[src/rtl/cover_toggle_collector.sv]
// Toggle-coverage collector: captures per-bit toggle events into a pending bitmap,
// serialises them lowest-index first through a fall-through FIFO onto a valid/ready port.
module cover_toggle_collector #(
    parameter int unsigned     WIDTH       = 7,
    parameter longint unsigned COVER_INDEX = 0,
    parameter longint unsigned COVER_TOTAL = 28338,
    parameter int unsigned     FIFO_DEPTH  = 4,
    parameter bit              FIRST_ONLY  = 1'b1
) (
    input  logic                       clock,
    input  logic                       reset_n,
    input  logic [WIDTH-1:0]           valid,
    input  logic                       enable,
    input  logic                       clear,
    output logic                       rpt_valid,
    input  logic                       rpt_ready,
    output logic [63:0]                rpt_index,
    output logic [$clog2(WIDTH+1)-1:0] hit_count,
    output logic                       all_hit,
    output logic [15:0]                drop_count
);

    localparam int unsigned CNTW = $clog2(WIDTH + 1);
    localparam int unsigned SELW = (WIDTH > 1) ? $clog2(WIDTH) : 1;
    localparam int unsigned AW   = $clog2(FIFO_DEPTH);
    localparam int unsigned PW   = AW + 1;

`ifndef SYNTHESIS
    if (COVER_INDEX + 64'(WIDTH) > COVER_TOTAL) begin : g_index_range_check
        $error("cover_toggle_collector: COVER_INDEX+WIDTH exceeds COVER_TOTAL");
    end
`endif

    logic [WIDTH-1:0] valid_q, valid_d;
    logic [WIDTH-1:0] pending_q, pending_d;
    logic [WIDTH-1:0] hit_q, hit_d;
    logic [SELW-1:0]  mem_q [FIFO_DEPTH];
    logic [PW-1:0]    wr_ptr_q, rd_ptr_q;
    logic [CNTW-1:0]  hit_count_q, hit_count_d;
    logic [15:0]      drop_count_q, drop_count_d;

    logic [SELW-1:0]  sel;
    logic             any_pend;
    logic [PW-1:0]    fifo_count;
    logic             fifo_full;
    logic             pop;
    logic             push;
    logic [WIDTH-1:0] drain_mask;
    logic [WIDTH-1:0] set_vec;
    logic [WIDTH-1:0] merge_vec;
    logic [CNTW-1:0]  merge_cnt;
    logic [16:0]      drop_sum;
    logic             new_hit;

    // Lowest-index pending bit wins the single drain slot each cycle.
    always_comb begin
        sel      = '0;
        any_pend = |pending_q;
        for (int i = int'(WIDTH) - 1; i >= 0; i--) begin
            if (pending_q[i]) sel = SELW'(i);
        end
    end

    always_comb begin
        fifo_count = wr_ptr_q - rd_ptr_q;
        fifo_full  = (fifo_count == PW'(FIFO_DEPTH));
        rpt_valid  = (wr_ptr_q != rd_ptr_q);
        pop        = rpt_valid & rpt_ready;
        push       = any_pend & (~fifo_full | pop);
        drain_mask = push ? (WIDTH'(1) << sel) : '0;
        rpt_index  = rpt_valid ? (COVER_INDEX + 64'(mem_q[rd_ptr_q[AW-1:0]])) : 64'd0;
    end

    // Sticky mode ignores bits already hit or queued; counting mode merges repeats.
    always_comb begin
        valid_d   = enable ? valid : '0;
        set_vec   = '0;
        merge_vec = '0;
        if (FIRST_ONLY) begin
            set_vec = valid_q & ~hit_q & ~pending_q;
        end else begin
            set_vec   = valid_q;
            merge_vec = valid_q & pending_q & ~drain_mask;
        end
        pending_d = (pending_q & ~drain_mask) | set_vec;
        hit_d     = hit_q | drain_mask;
        new_hit   = push & ((drain_mask & ~hit_q) != '0);
        hit_count_d = hit_count_q + CNTW'(new_hit);
        merge_cnt = '0;
        for (int i = 0; i < int'(WIDTH); i++) begin
            merge_cnt = merge_cnt + CNTW'(merge_vec[i]);
        end
        drop_sum     = {1'b0, drop_count_q} + 17'(merge_cnt);
        drop_count_d = drop_sum[16] ? 16'hFFFF : drop_sum[15:0];
    end

    always_ff @(posedge clock or negedge reset_n) begin
        if (!reset_n) begin
            valid_q      <= '0;
            pending_q    <= '0;
            hit_q        <= '0;
            wr_ptr_q     <= '0;
            rd_ptr_q     <= '0;
            hit_count_q  <= '0;
            drop_count_q <= '0;
            for (int i = 0; i < int'(FIFO_DEPTH); i++) mem_q[i] <= '0;
        end else if (clear) begin
            valid_q      <= '0;
            pending_q    <= '0;
            hit_q        <= '0;
            wr_ptr_q     <= '0;
            rd_ptr_q     <= '0;
            hit_count_q  <= '0;
            drop_count_q <= '0;
        end else begin
            valid_q      <= valid_d;
            pending_q    <= pending_d;
            hit_q        <= hit_d;
            hit_count_q  <= hit_count_d;
            drop_count_q <= drop_count_d;
            if (push) begin
                mem_q[wr_ptr_q[AW-1:0]] <= sel;
                wr_ptr_q                <= wr_ptr_q + PW'(1);
            end
            if (pop) rd_ptr_q <= rd_ptr_q + PW'(1);
        end
    end

    assign hit_count  = hit_count_q;
    assign drop_count = drop_count_q;
    assign all_hit    = (hit_count_q == CNTW'(WIDTH));

endmodule
[config.mk]
export PLATFORM = ihp-sg13g2
export DESIGN_NAME = cover_toggle_collector
export DESIGN_NICKNAME = d
export VERILOG_FILES = /design/src/rtl/cover_toggle_collector.sv
export SDC_FILE = /design/constraint.sdc
export NUM_CORES = 1
export LEC_CHECK = 0
export BUFFER_PORTS_ARGS = -buffer_cell sg13g2_buf_2
export CORE_ASPECT_RATIO = 0.75
export CORE_MARGIN = 22
export CORE_UTILIZATION = 47
export CTS_BUF_LIST = sg13g2_buf_8
export CTS_CLUSTER_SIZE = 6
export DETAILED_ROUTE_END_ITERATION = 10
export GPL_ROUTABILITY_DRIVEN = 1
export GPL_TIMING_DRIVEN = 1
export PLACE_DENSITY = 0.79
export SETUP_SLACK_MARGIN = 0.02
export SYNTH_ARGS = -nofsm -noshare
export SYNTH_HDL_FRONTEND = slang
export SYNTH_SLANG_ARGS = --single-unit
[constraint.sdc]
create_clock -name clock -period 1.45 [get_ports clock]
set_clock_uncertainty 0.2 [all_clocks]
set_input_delay 0.145 -clock clock [delete_from_list [all_inputs] [get_ports clock]]
set_output_delay 0.145 -clock clock [all_outputs]
set_load 0.01 [all_outputs]
## Word level (Yosys, flattened, before mapping)

Cells that the tools add are included.

- Memories kept: 0
- Bits in writable memories: 0
- Bits in latches: 0
- Register bits: 58
- Bits in read-only memories: 0
- Output and inout port bits: 85
- Input bits: 12
- Logic and storage cells: 70

- Multiply operators: 0
- Shift operators: 1
- Magnitude comparators: 3
- Divide/modulo/power cells: 0
- Eq/ne operators: 3
- Reductions and logical operators: 6
- Add/sub/neg operators: 4
- Bitwise logic cells: 17
- Multiplexer cells: 25

Operator list:

| operator | count |
|---|---|
| $mux 3 | 16 |
| $mux 7 | 5 |
| $and 7x7->7 | 4 |
| $not 7->7 | 3 |
| $mux 16 | 1 |
| $or 7x7->7 | 2 |
| $bwmux 12 | 1 |
| $reduce_bool 7->1 | 1 |
| $reduce_or 7->1 | 1 |
| $shl 1x3->7 const A | 1 |
| $add 3x1->3 const B | 2 |
| $bmux 3 s2 | 1 |
| $demux 3 s2 | 1 |
| $eq 3x3->1 const B | 2 |
| $ge 3x3->1 const B | 2 |
| $not 2->3 | 2 |
| $reduce_bool 2->1 | 2 |
| $add 3x1->3 | 1 |
| $and 1x1->1 | 3 |
| $lt 3x1->1 const B | 1 |
| $ne 3x3->1 | 1 |
| $sub 3x3->3 | 1 |
| $not 1->1 | 2 |
| $reduce_and 2->1 | 1 |
| other kinds (2) | 2 |

## Depth between registers and ports, before layout

Gate-level depths: netlist of run 1.

- Word-level depth: 14
- Gate-level depth with buffers: 7
- Mapped depth without buffers: 5

## Worst setup path after synthesis of run 1

OpenSTA, ideal clock, no wires.

- Kind: flip-flop to flip-flop
- From: reg pending_q[1]
- To: reg hit_count_q[0] (netlist: hit_count[0])
- Required time: 1128 ps
- Data arrival time: 1096 ps
- Path buffers: 1
- Path slack: 32 ps
- Stages on the path, launching flop included: 7
- Setup time: 122 ps
- Period minus slack after synthesis: 1418 ps
- Cells stage by stage: dfrbpq_1 -> inv_1 -> a221oi_1 -> buf_2 -> mux2_1 -> a221oi_1 -> mux2_1

- Longest elaborated chain between the ends: 9
- Elaborated cells on any way between the ends: 11
- Classes of those cells: add/sub: 1; shift: 1; mux: 4; bitwise: 3; reduce/logical: 2

RTL lines:

| item | line | RTL |
|---|---|---|
| from (decl) | 35 | `logic [WIDTH-1:0] pending_q, pending_d;` |
| from (signal assigned) | 117 | `pending_q <= pending_d;` |
| $mux 3 (2 in a row) | 60 | `if (pending_q[i]) sel = SELW'(i);` |
| $shl 1x3->7 | 70 | `drain_mask = push ? (WIDTH'(1) << sel) : '0;` |
| $mux 7 | 70 |  |
| $and 7x7->7 | 87 | `new_hit = push & ((drain_mask & ~hit_q) != '0);` |
| $reduce_bool 7->1 | 87 |  |
| $and 1x1->1 * | 87 |  |
| $add 3x1->3 * | 88 | `hit_count_d = hit_count_q + CNTW'(new_hit);` |
| $mux 3 * | 107 | `end else if (clear) begin` |
| to (signal assigned) | 119 | `hit_count_q <= hit_count_d;` |
| to (decl) | 39 | `logic [CNTW-1:0] hit_count_q, hit_count_d;` |

Mark *: on every way between the ends. The rest lies on a longest branch, timed or not.
A chain may end at the register's enable or synchronous reset.

## Worst setup path in the final report of run 1

- From: reg pending_q[4]
- To: reg hit_count_q[0] (netlist: hit_count[0])

- Longest elaborated chain between the ends: 12
- Elaborated cells on any way between the ends: 14
- Classes of those cells: add/sub: 1; shift: 1; mux: 7; bitwise: 3; reduce/logical: 2

RTL lines:

| item | line |
|---|---|
| $mux 3 (5 in a row) | 60 |
| $shl 1x3->7 | 70 |
| $mux 7 | 70 |
| $and 7x7->7 | 87 |
| $reduce_bool 7->1 | 87 |
| $and 1x1->1 * | 87 |
| $add 3x1->3 * | 88 |
| $mux 3 * | 107 |

Marks and branches as above.

==> out/results.tsv, run 1 <==
stage	metric	value	unit
power	Lkg Pwr	291	nW
sta	setup violators final	0	
detailed_routing	vias per inst	5.01	
clock_network	Reg clk slew, reported paths	0.03	ns
finish	Layout fillers	519	
setup_path	crit path cell chain	nand2b_1 > a221oi_1 > mux2_1 > a221oi_1 > mux2_1	
sta	Slew @ Worst Pin	0.250	ns
detailed_routing	router iterations before antenna repair	4	
power	pwr/cell area	657	nW/um^2
placement	final RePlAce weighted congestion	0.531	
setup_path	Setup crit start kind	register	
outcome	outcome	finished clean	
setup_path	depth of the worst register-to-register path	5	
detailed_routing	WL Metal2	4910	um
placement	Port-buffer cells	19	
power	Tot Pwr	3.33	mW
floorplan	die width	157	um
setup_path	reg-to-reg startpoint	pending_q[4]	
setup_path	Worst Path Required	1.30	ns
clock_network	H-tree depth	3	
sta	final worst path period share	96.3	%
detailed_routing	DR WL/cell	24.7	um
finish	Area Growth Syn to Fin	13.1	%
detailed_routing	routed via count	1697	
finish	Final nets	347	
setup_path	Largest stage delay, worst path	0.22	ns
sta	setup_tns	0	ns
global_route	GRT overflow	0	
clock_network	CTS Root Cell	buf_8	
detailed_routing	Metal4 routed WL	121	um
sta	Hold Vio Cnt, Final	0	
floorplan	Die H	129	um
synthesis	flops & latches, synth	42	
sta	PnR worst setup slack	0.0535	ns
clock_network	CTS Buf Count	9	
sta	unrepaired setup endpoints after global routing	yes	
detailed_routing	final wirelength	8360	um
floorplan	Initial Util	47.9	%
sta	minimum hold slack	0.0181	ns
finish	antenna cells	0	
sta	max-fanout violation count	0	
clock_network	CTS tree	done	
power	IR drop worst, VDD	4.67	mV
global_route	gr usage total	5.69	%
setup_path	data arrival time of the critical path	1.25	ns
placement	Final HPWL DP	6850	um
synthesis	top cells by area, synth	dfrbpq_1 (46%), buf_1 (13%), mux2_1 (6.1%), nor2_1 (3.7%), a21oi_1 (2.8%)	
synthesis	register area share after synthesis	46.0	%
synthesis	Mapped Cells	282	
synthesis	Primary FF master, synth	dfrbpq_1	
clock_network	largest buffer count on any clock path	2	
sta	Final Max Tran Viols	0	
setup_path	reg-to-reg critical path endpoint	hit_count[0]	
detailed_routing	DRC Markers	0	
setup_path	CP max-delay cell	mux2_1	
finish	layout cell share with drive strength beyond 1	13.0	%
floorplan	Tapcells	0	
synthesis	cell taking the most area after synthesis	dfrbpq_1	
clock_network	Clock Sinks	42	
placement	Place WS	0.0276	ns
floorplan	core area	9340	um^2
floorplan	I/O pins	97	
floorplan	row count	22	
finish	final core occ	54.2	%
finish	fin area	5060	um^2
detailed_routing	DR WL Metal3	3330	um
sta	slew margin rel.	90.0	%
global_route	first-pass GRT wire length	12400	um
global_route	largest net degree at the start of global routing	9	
placement	DP Area	4660	um^2
synthesis	Yosys warnings	1	
job	max cap viols	0	
synthesis	Avg Cell Area, Syn	15.9	um^2
global_route	vias in the first global route	1781	
detailed_routing	DRT iter0 DRCs	62	
sta	minimum clock period after layout	1.40	ns
setup_path	Crit Path Max Fanout	4	
detailed_routing	Final ANT Viol Nets	0	
setup_path	worst reg2reg setup slack	0.05	ns
hold_path	Hold/Removal Path Class	input port to asynchronous set/reset pin	
synthesis	synth unique cells	34	
clock_network	Clk Latency, worst-skew pair	0.17	ns
synthesis	synthesized area	4480	um^2
sta	Achievable Freq	716	MHz
synthesis	post-synth top area share	46.0	%
floorplan	full die area	20100	um^2
global_route	initial antenna violation count	0	
finish	Non-Filler Instances	339	
setup_path	CP endpoint kind	register	
setup_path	WS Path Type	register to register	
placement	placed cell count	314	
cell usage in the layout (no fill, tap or decap), types with 2 or more instances in the layout:
master / instances
nand4_1: 5
nor3_2: 5
nand3b_1: 3
mux2_1: 15
or3_1: 2
nor4_2: 2
nand2b_1: 5
dlygate4sd3_1: 7
nor2_1: 23
xor2_1: 5
tielo: 77
a221oi_1: 4
buf_8: 9
buf_1: 21
a22oi_1: 3
and3_1: 3
buf_2: 25
or4_1: 2
nand3_1: 4
nand2_1: 7
and2_1: 12
inv_1: 17
dfrbpq_1: 41
o21ai_1: 4
nor2b_1: 6
nor3_1: 6
a21oi_1: 14
xnor2_1: 4
mux4_1: 3
Yosys cell counts, types with 3 or more instances:
| cell type | count |
|---|---|
| buf_1 | 80 |
| dfrbpq_1 | 42 |
| nor2_1 | 23 |
| mux2_1 | 15 |
| a21oi_1 | 14 |
| and2_1 | 12 |
| inv_1 | 11 |
| nand2_1 | 7 |
| nor2b_1 | 6 |
| nor3_1 | 6 |
| nand2b_1 | 5 |
| nand4_1 | 5 |
| nor3_2 | 5 |
| xor2_1 | 5 |
| a221oi_1 | 4 |
| nand3_1 | 4 |
| o21ai_1 | 4 |
| xnor2_1 | 4 |
| a22oi_1 | 3 |
| and3_1 | 3 |
| buf_2 | 3 |
| mux4_1 | 3 |
| nand3b_1 | 3 |
area by class of cell:
class                      count  area [um^2]  area share (%)
sequential                    42         2060            40.7
multi-input combinational    140         1630            32.2
tie                           77          559            11.0
timing repair buffer          54          508            10.0
clock buffer                   9          212            4.19
inverter                      11         59.9            1.18
clock inverter                 6         32.7           0.645
worst max-delay path: cells and delay by family, from the launching register on:
kind,cells,cell delay [ns]
compound gates,2,0.37
flops,1,0.20
mux,2,0.41
simple gates,1,0.09
flip-flops by register name (all words and copies together), names as in the netlist:
signal and cells:
wr_ptr_q 3, valid_q 7, pending_q 7, mem_q 12, hit_count 3, hit_q 7
rd_ptr_q 3
worst max-delay path by stage:
stage                   end    startpoint  slack (ns)
2_1_floorplan  hit_count[0]  pending_q[1]        0.03
3_3_place_gp       mem_q[4]  pending_q[1]        0.09
3_5_place_dp       mem_q[6]  pending_q[1]        0.03
4_1_cts            mem_q[4]  pending_q[1]        0.05
5_1_grt            hit_q[5]  pending_q[1]       0.001
6_report       hit_count[0]  pending_q[4]        0.05
report_power, final:
part / switching (mW) / internal (mW)
Sequential: 0.0831 / 1.83
Combinational: 0.318 / 0.320
Clock: 0.304 / 0.468
Total: 0.705 / 2.62
cells by family after synthesis:
family / Yosys count / share of synthesized area, %
AO/OA/AOI/OAI: 25 / 5.67
XOR/XNOR: 9 / 2.92
buffers and inverters: 99 / 17.6
flip-flops: 42 / 46.0
multiplexers: 18 / 8.63
other: 1 / 0.162
AND/OR/NAND/NOR: 88 / 19.0
metal layers:
metal	GRT usage, %	share of wire [%]
Metal2	14.6	59
Metal4	0	1.4
Metal5	0	0
Metal3	8.87	40
timing repair:
item	CTS	global route
endpoints found under the hold margin	7	0
pin swaps	1	1
setup endpoints to repair	1	18
resized for setup	0	3
setup buffers	2	1
gates cloned	0	0
hold buffers	7	0
Note: power is estimated with default switching activity, not from simulation.
==> run 2, diff against run 1 <==
--- a/config.mk
+++ b/config.mk
@@ -14,6 +14,7 @@
 export DETAILED_ROUTE_END_ITERATION = 10
 export GPL_ROUTABILITY_DRIVEN = 1
 export GPL_TIMING_DRIVEN = 1
+export MAX_ROUTING_LAYER = Metal4
 export PLACE_DENSITY = 0.79
 export SETUP_SLACK_MARGIN = 0.02
 export SYNTH_ARGS = -nofsm -noshare
==> out/results.tsv, run 2 (synthesis gave the netlist of run 1 again) <==
stage	metric	value	unit
setup_path	Crit Path Max Fanout	7	
finish	Area Growth Syn to Fin	13.2	%
floorplan	Die H	129	um
clock_network	Reg clk slew, reported paths	0.03	ns
sta	minimum clock period after layout	1.40	ns
finish	Non-Filler Instances	339	
global_route	vias in the first global route	1788	
detailed_routing	router iterations before antenna repair	4	
setup_path	CP endpoint kind	register	
floorplan	full die area	20100	um^2
global_route	largest net degree at the start of global routing	9	
setup_path	reg-to-reg startpoint	rd_ptr_q[2]	
floorplan	I/O pins	97	
sta	Achievable Freq	714	MHz
sta	PnR worst setup slack	0.0497	ns
power	pwr/cell area	658	nW/um^2
detailed_routing	Final ANT Viol Nets	0	
sta	setup violators final	0	
floorplan	core area	9340	um^2
sta	minimum hold slack	0.0167	ns
floorplan	Initial Util	47.9	%
clock_network	H-tree depth	3	
detailed_routing	final wirelength	8390	um
placement	Place WS	0.0276	ns
power	P_int	2.62	mW
clock_network	CTS Buf Count	9	
placement	final RePlAce weighted congestion	0.659	
finish	Most flops, register	mem_q	
sta	slew margin rel.	89.9	%
detailed_routing	DRC Markers	0	
detailed_routing	DRT iter0 DRCs	65	
power	IR drop worst, VDD	4.71	mV
global_route	gr usage total	7.91	%
placement	placed cell count	314	
finish	most common cell after layout, fill and taps aside	tielo	
setup_path	WS Path Type	register to register	
sta	max-fanout violation count	0	
hold_path	Hold/Removal Path Class	input port to asynchronous set/reset pin	
clock_network	Clock Sinks	42	
global_route	first-pass GRT wire length	12400	um
global_route	initial antenna violation count	0	
detailed_routing	routed via count	1701	
sta	Hold Vio Cnt, Final	0	
power	register share of total power	57.6	%
finish	Final nets	347	
setup_path	reg-to-reg critical path endpoint	hit_count[0]	
finish	most frequent cells in the layout	tielo (77), dfrbpq_1 (40), buf_2 (25)	
setup_path	data arrival time of the critical path	1.25	ns
floorplan	die width	157	um
sta	setup_tns	0	ns
setup_path	worst reg2reg setup slack	0.05	ns
outcome	outcome	finished clean	
setup_path	depth of the worst register-to-register path	5	
setup_path	Setup crit start kind	register	
finish	fin area	5070	um^2
setup_path	Worst Path Required	1.30	ns
clock_network	CTS tree	done	
placement	Port-buffer cells	19	
power	Net Sw Frac	21.3	%
sta	Final Max Tran Viols	0	
power	Net Sw Power	0.709	mW
global_route	GRT overflow	0	
placement	DP Area	4660	um^2
sta	final worst path period share	96.6	%
power	combinational share of power	19.2	%
power	Lkg Pwr	291	nW
clock_network	Clk Latency, worst-skew pair	0.17	ns
finish	layout cell share with drive strength beyond 1	13.3	%
sta	Slew @ Worst Pin	0.253	ns
placement	Final HPWL DP	6850	um
power	Clock power frac	23.3	%
sta	unrepaired setup endpoints after global routing	no	
finish	antenna cells	0	
detailed_routing	vias per inst	5.02	
detailed_routing	DR WL/cell	24.7	um
job	max cap viols	0	
floorplan	row count	22	
clock_network	CTS Root Cell	buf_8	
floorplan	Tapcells	0	
clock_network	largest buffer count on any clock path	2	
finish	flip-flop count of the largest register after layout	12	
## run 2: changes by cell type in the layout (fill, tap and decap cells not counted)
cell	change
dfrbpq_2	+1
dfrbpq_1	-1
## run 2: per-stage QoR
| step | power (mW) | util, % |
|---|---|---|
| floorplan | 2.45 | - |
| global placement | 2.52 | 49.9 |
| detailed placement | 2.54 | 49.9 |
| CTS | 3.33 | 53.9 |
| global route | 3.46 | 54.2 |
| finish | 3.33 | 54.2 |
## run 2: metal layers
metal | routed length [um] | track usage (%) | up-vias
Metal2 | 4970 | 14.5 | 740
Metal1 | - | - | 930
Metal4 | 110 | 0 | 0
Metal3 | 3310 | 8.87 | 31
Metal5 | 0 | - | -
## run 2: area by class of cell
cell class,count,area (um^2)
Fill cell,518,4270
Sequential cell,42,2060
Multi-Input combinational cell,140,1630
Tie cell,77,559
Timing Repair Buffer,54,508
Clock buffer,9,212
Inverter,11,59.9
Clock inverter,6,32.7
## run 2: what timing repair did
item | in CTS | in global routing
endpoints found under the setup margin | 1 | 18
hold endpoints to repair | 7 | 0
pin swaps | 1 | 2
setup buffers | 2 | 1
hold buffers | 7 | 0
resized for setup | 0 | 4
## run 2: worst max-delay path by stage
| stage | from | to | slack, ns | cells past startpoint |
|---|---|---|---|---|
| after floorplan | pending_q[1] | hit_count[0] | 0.03 | 6 |
| after detailed placement | pending_q[1] | mem_q[6] | 0.03 | 6 |
| after global routing | wr_ptr_q[2] | hit_count[0] | 0.02 | 5 |
| after CTS | pending_q[1] | mem_q[4] | 0.05 | 6 |
| final | rd_ptr_q[2] | hit_count[0] | 0.05 | 5 |
| after global placement | pending_q[1] | mem_q[4] | 0.09 | 6 |
## run 2: power groups by stage
stage | Sequential, mW | Combinational (mW) | Clock, mW
global placement | 1.93 | 0.590 | 0
floorplan | 1.92 | 0.534 | 0
global route | 1.94 | 0.694 | 0.833
detailed placement | 1.93 | 0.604 | 0
CTS | 1.92 | 0.622 | 0.787
finish | 1.92 | 0.640 | 0.775
## run 2: worst max-delay path: stages (launching register included)
cell and delay, ns:
dfrbpq_1 0.20, xor2_1 0.16, nand4_1 0.20, buf_2 0.16, a221oi_1 0.17, mux2_1 0.19
==> run 3, diff against run 2 <==
--- a/config.mk
+++ b/config.mk
@@ -14,8 +14,9 @@
 export DETAILED_ROUTE_END_ITERATION = 10
 export GPL_ROUTABILITY_DRIVEN = 1
 export GPL_TIMING_DRIVEN = 1
+export HOLD_SLACK_MARGIN = 0.02
 export MAX_ROUTING_LAYER = Metal4
-export PLACE_DENSITY = 0.79
+export PLACE_DENSITY_LB_ADDON = 0.2
 export SETUP_SLACK_MARGIN = 0.02
 export SYNTH_ARGS = -nofsm -noshare
 export SYNTH_HDL_FRONTEND = slang
==> out/results.tsv, run 3 (synthesis gave the netlist of run 1 again) <==
stage	metric	value	unit
outcome	outcome	finished clean	
detailed_routing	vias per inst	4.89	
floorplan	row count	22	
placement	final RePlAce weighted congestion	0.671	
floorplan	Tapcells	0	
clock_network	CTS Buf Count	9	
setup_path	Setup crit start kind	register	
clock_network	largest buffer count on any clock path	2	
floorplan	Die H	129	um
global_route	gr usage total	7.85	%
setup_path	Worst Path Required	1.11	ns
sta	slew margin rel.	89.8	%
sta	setup_tns	0	ns
detailed_routing	DRT iter0 DRCs	63	
sta	Hold Vio Cnt, Final	0	
setup_path	CP endpoint kind	output pin	
detailed_routing	DR WL/cell	23.6	um
global_route	largest net degree at the start of global routing	9	
finish	most frequent cells in the layout	tielo (77), dfrbpq_1 (40), buf_1 (29)	
detailed_routing	Final ANT Viol Nets	0	
sta	Slew @ Worst Pin	0.255	ns
sta	Final Max Tran Viols	0	
sta	minimum clock period after layout	1.39	ns
global_route	GRT overflow	0	
detailed_routing	final wirelength	8200	um
detailed_routing	routed via count	1701	
global_route	first-pass GRT wire length	12200	um
finish	final core occ	55.0	%
sta	Achievable Freq	721	MHz
floorplan	full die area	20100	um^2
clock_network	Clock Sinks	42	
placement	Port-buffer cells	19	
finish	Most flops, register	mem_q	
detailed_routing	router iterations before antenna repair	4	
setup_path	data arrival time of the critical path	1.04	ns
finish	Final nets	356	
floorplan	Initial Util	47.9	%
detailed_routing	DRC Markers	0	
setup_path	reg-to-reg startpoint	rd_ptr_q[1]	
setup_path	Crit Path Max Fanout	5	
placement	Final HPWL DP	6690	um
clock_network	H-tree depth	3	
clock_network	CTS Root Cell	buf_8	
global_route	initial antenna violation count	0	
finish	Layout fillers	513	
sta	final worst path period share	95.6	%
sta	max-fanout violation count	0	
power	IR drop worst, VDD	7.98	mV
floorplan	core area	9340	um^2
setup_path	WS Path Type	register to output pin	
floorplan	I/O pins	97	
finish	antenna cells	0	
clock_network	Clk Latency, worst-skew pair	0.17	ns
finish	layout cell share with drive strength beyond 1	12.6	%
finish	flip-flop count of the largest register after layout	12	
finish	most common cell after layout, fill and taps aside	tielo	
sta	setup violators final	0	
sta	minimum hold slack	0.0362	ns
global_route	vias in the first global route	1866	
hold_path	Hold/Removal Path Class	input port to register	
floorplan	die width	157	um
clock_network	Reg clk slew, reported paths	0.03	ns
finish	Area Growth Syn to Fin	14.8	%
power	Lkg Pwr	286	nW
power	pwr/cell area	655	nW/um^2
job	max cap viols	0	
hold_path	Hold Startpoint	rpt_ready	
clock_network	CTS tree	done	
setup_path	Critical Path Start	rd_ptr_q[1]	
-- run 3: cell count changes in the layout (fill, tap and decap cells not counted) --
cell / previous run / this run
and4_1: 1 / 0
and4_2: 0 / 1
nor4_1: 0 / 1
nor4_2: 2 / 1
buf_2: 25 / 24
dlygate4sd3_1: 7 / 9
buf_1: 21 / 29
-- run 3: power by group --
group / switching, mW / internal (mW) / total, mW
logic: 0.335 / 0.355 / 0.691
registers: 0.0754 / 1.83 / 1.91
clock network: 0.297 / 0.468 / 0.765
-- run 3: final cells by class --
type,count,area (um^2),area share [%]
Multi-Input combinational cell,140,1620,31.6
Inverter,11,59.9,1.17
Tie cell,77,559,10.9
Clock buffer,9,212,4.13
Timing Repair Buffer,63,590,11.5
Sequential cell,42,2060,40.1
Clock inverter,6,32.7,0.636
-- run 3: metal layers --
layer	track usage (%)	up-vias	wire (um)
Metal1	-	952	-
Metal2	14.6	726	4690
Metal3	8.71	23	3390
Metal4	0	0	125
Metal5	-	-	0
-- run 3: critical path, stage by stage, from the launching register on --
cell      delay [ns]
dfrbpq_1        0.19
xnor2_1         0.16
buf_1           0.11
nand3b_1        0.13
buf_4           0.13
and2_1          0.07
buf_2           0.08
-- run 3: what timing repair did --
item	4_1_cts	5_1_grt
hold endpoints to repair	9	0
setup endpoints to repair	0	8
hold buffers	9	0
resized for setup	0	6
setup buffers	0	6
-- run 3: stage by stage --
| step | area [um^2] | cells | worst slack, ns | total power [mW] |
|---|---|---|---|---|
| 3_3_place_gp | 4680 | 318 | 0.0834 | 2.54 |
| 5_1_grt | 5140 | 348 | -0.0227 | 3.51 |
| 6_report | 5140 | 348 | 0.0636 | 3.37 |
| 3_5_place_dp | 4680 | 318 | 0.0639 | 2.55 |
| 4_1_cts | 5080 | 342 | 0.0303 | 3.34 |
| 2_1_floorplan | 5030 | 358 | 0.0321 | 2.45 |
-- run 3: final timing paths --
check	slack (ns)	depth (start not counted)	to
worst max register to register	0.07	5	hit_count[0]
min in group asynchronous	0.37	2	mem_q[10]
max in group asynchronous	0.29	4	rd_ptr_q[2]
worst min register to register	0.09	2	hit_q[3]
worst min-delay path	0.04	4	rd_ptr_q[1]
worst max-delay path	0.06	6	rpt_index[1]
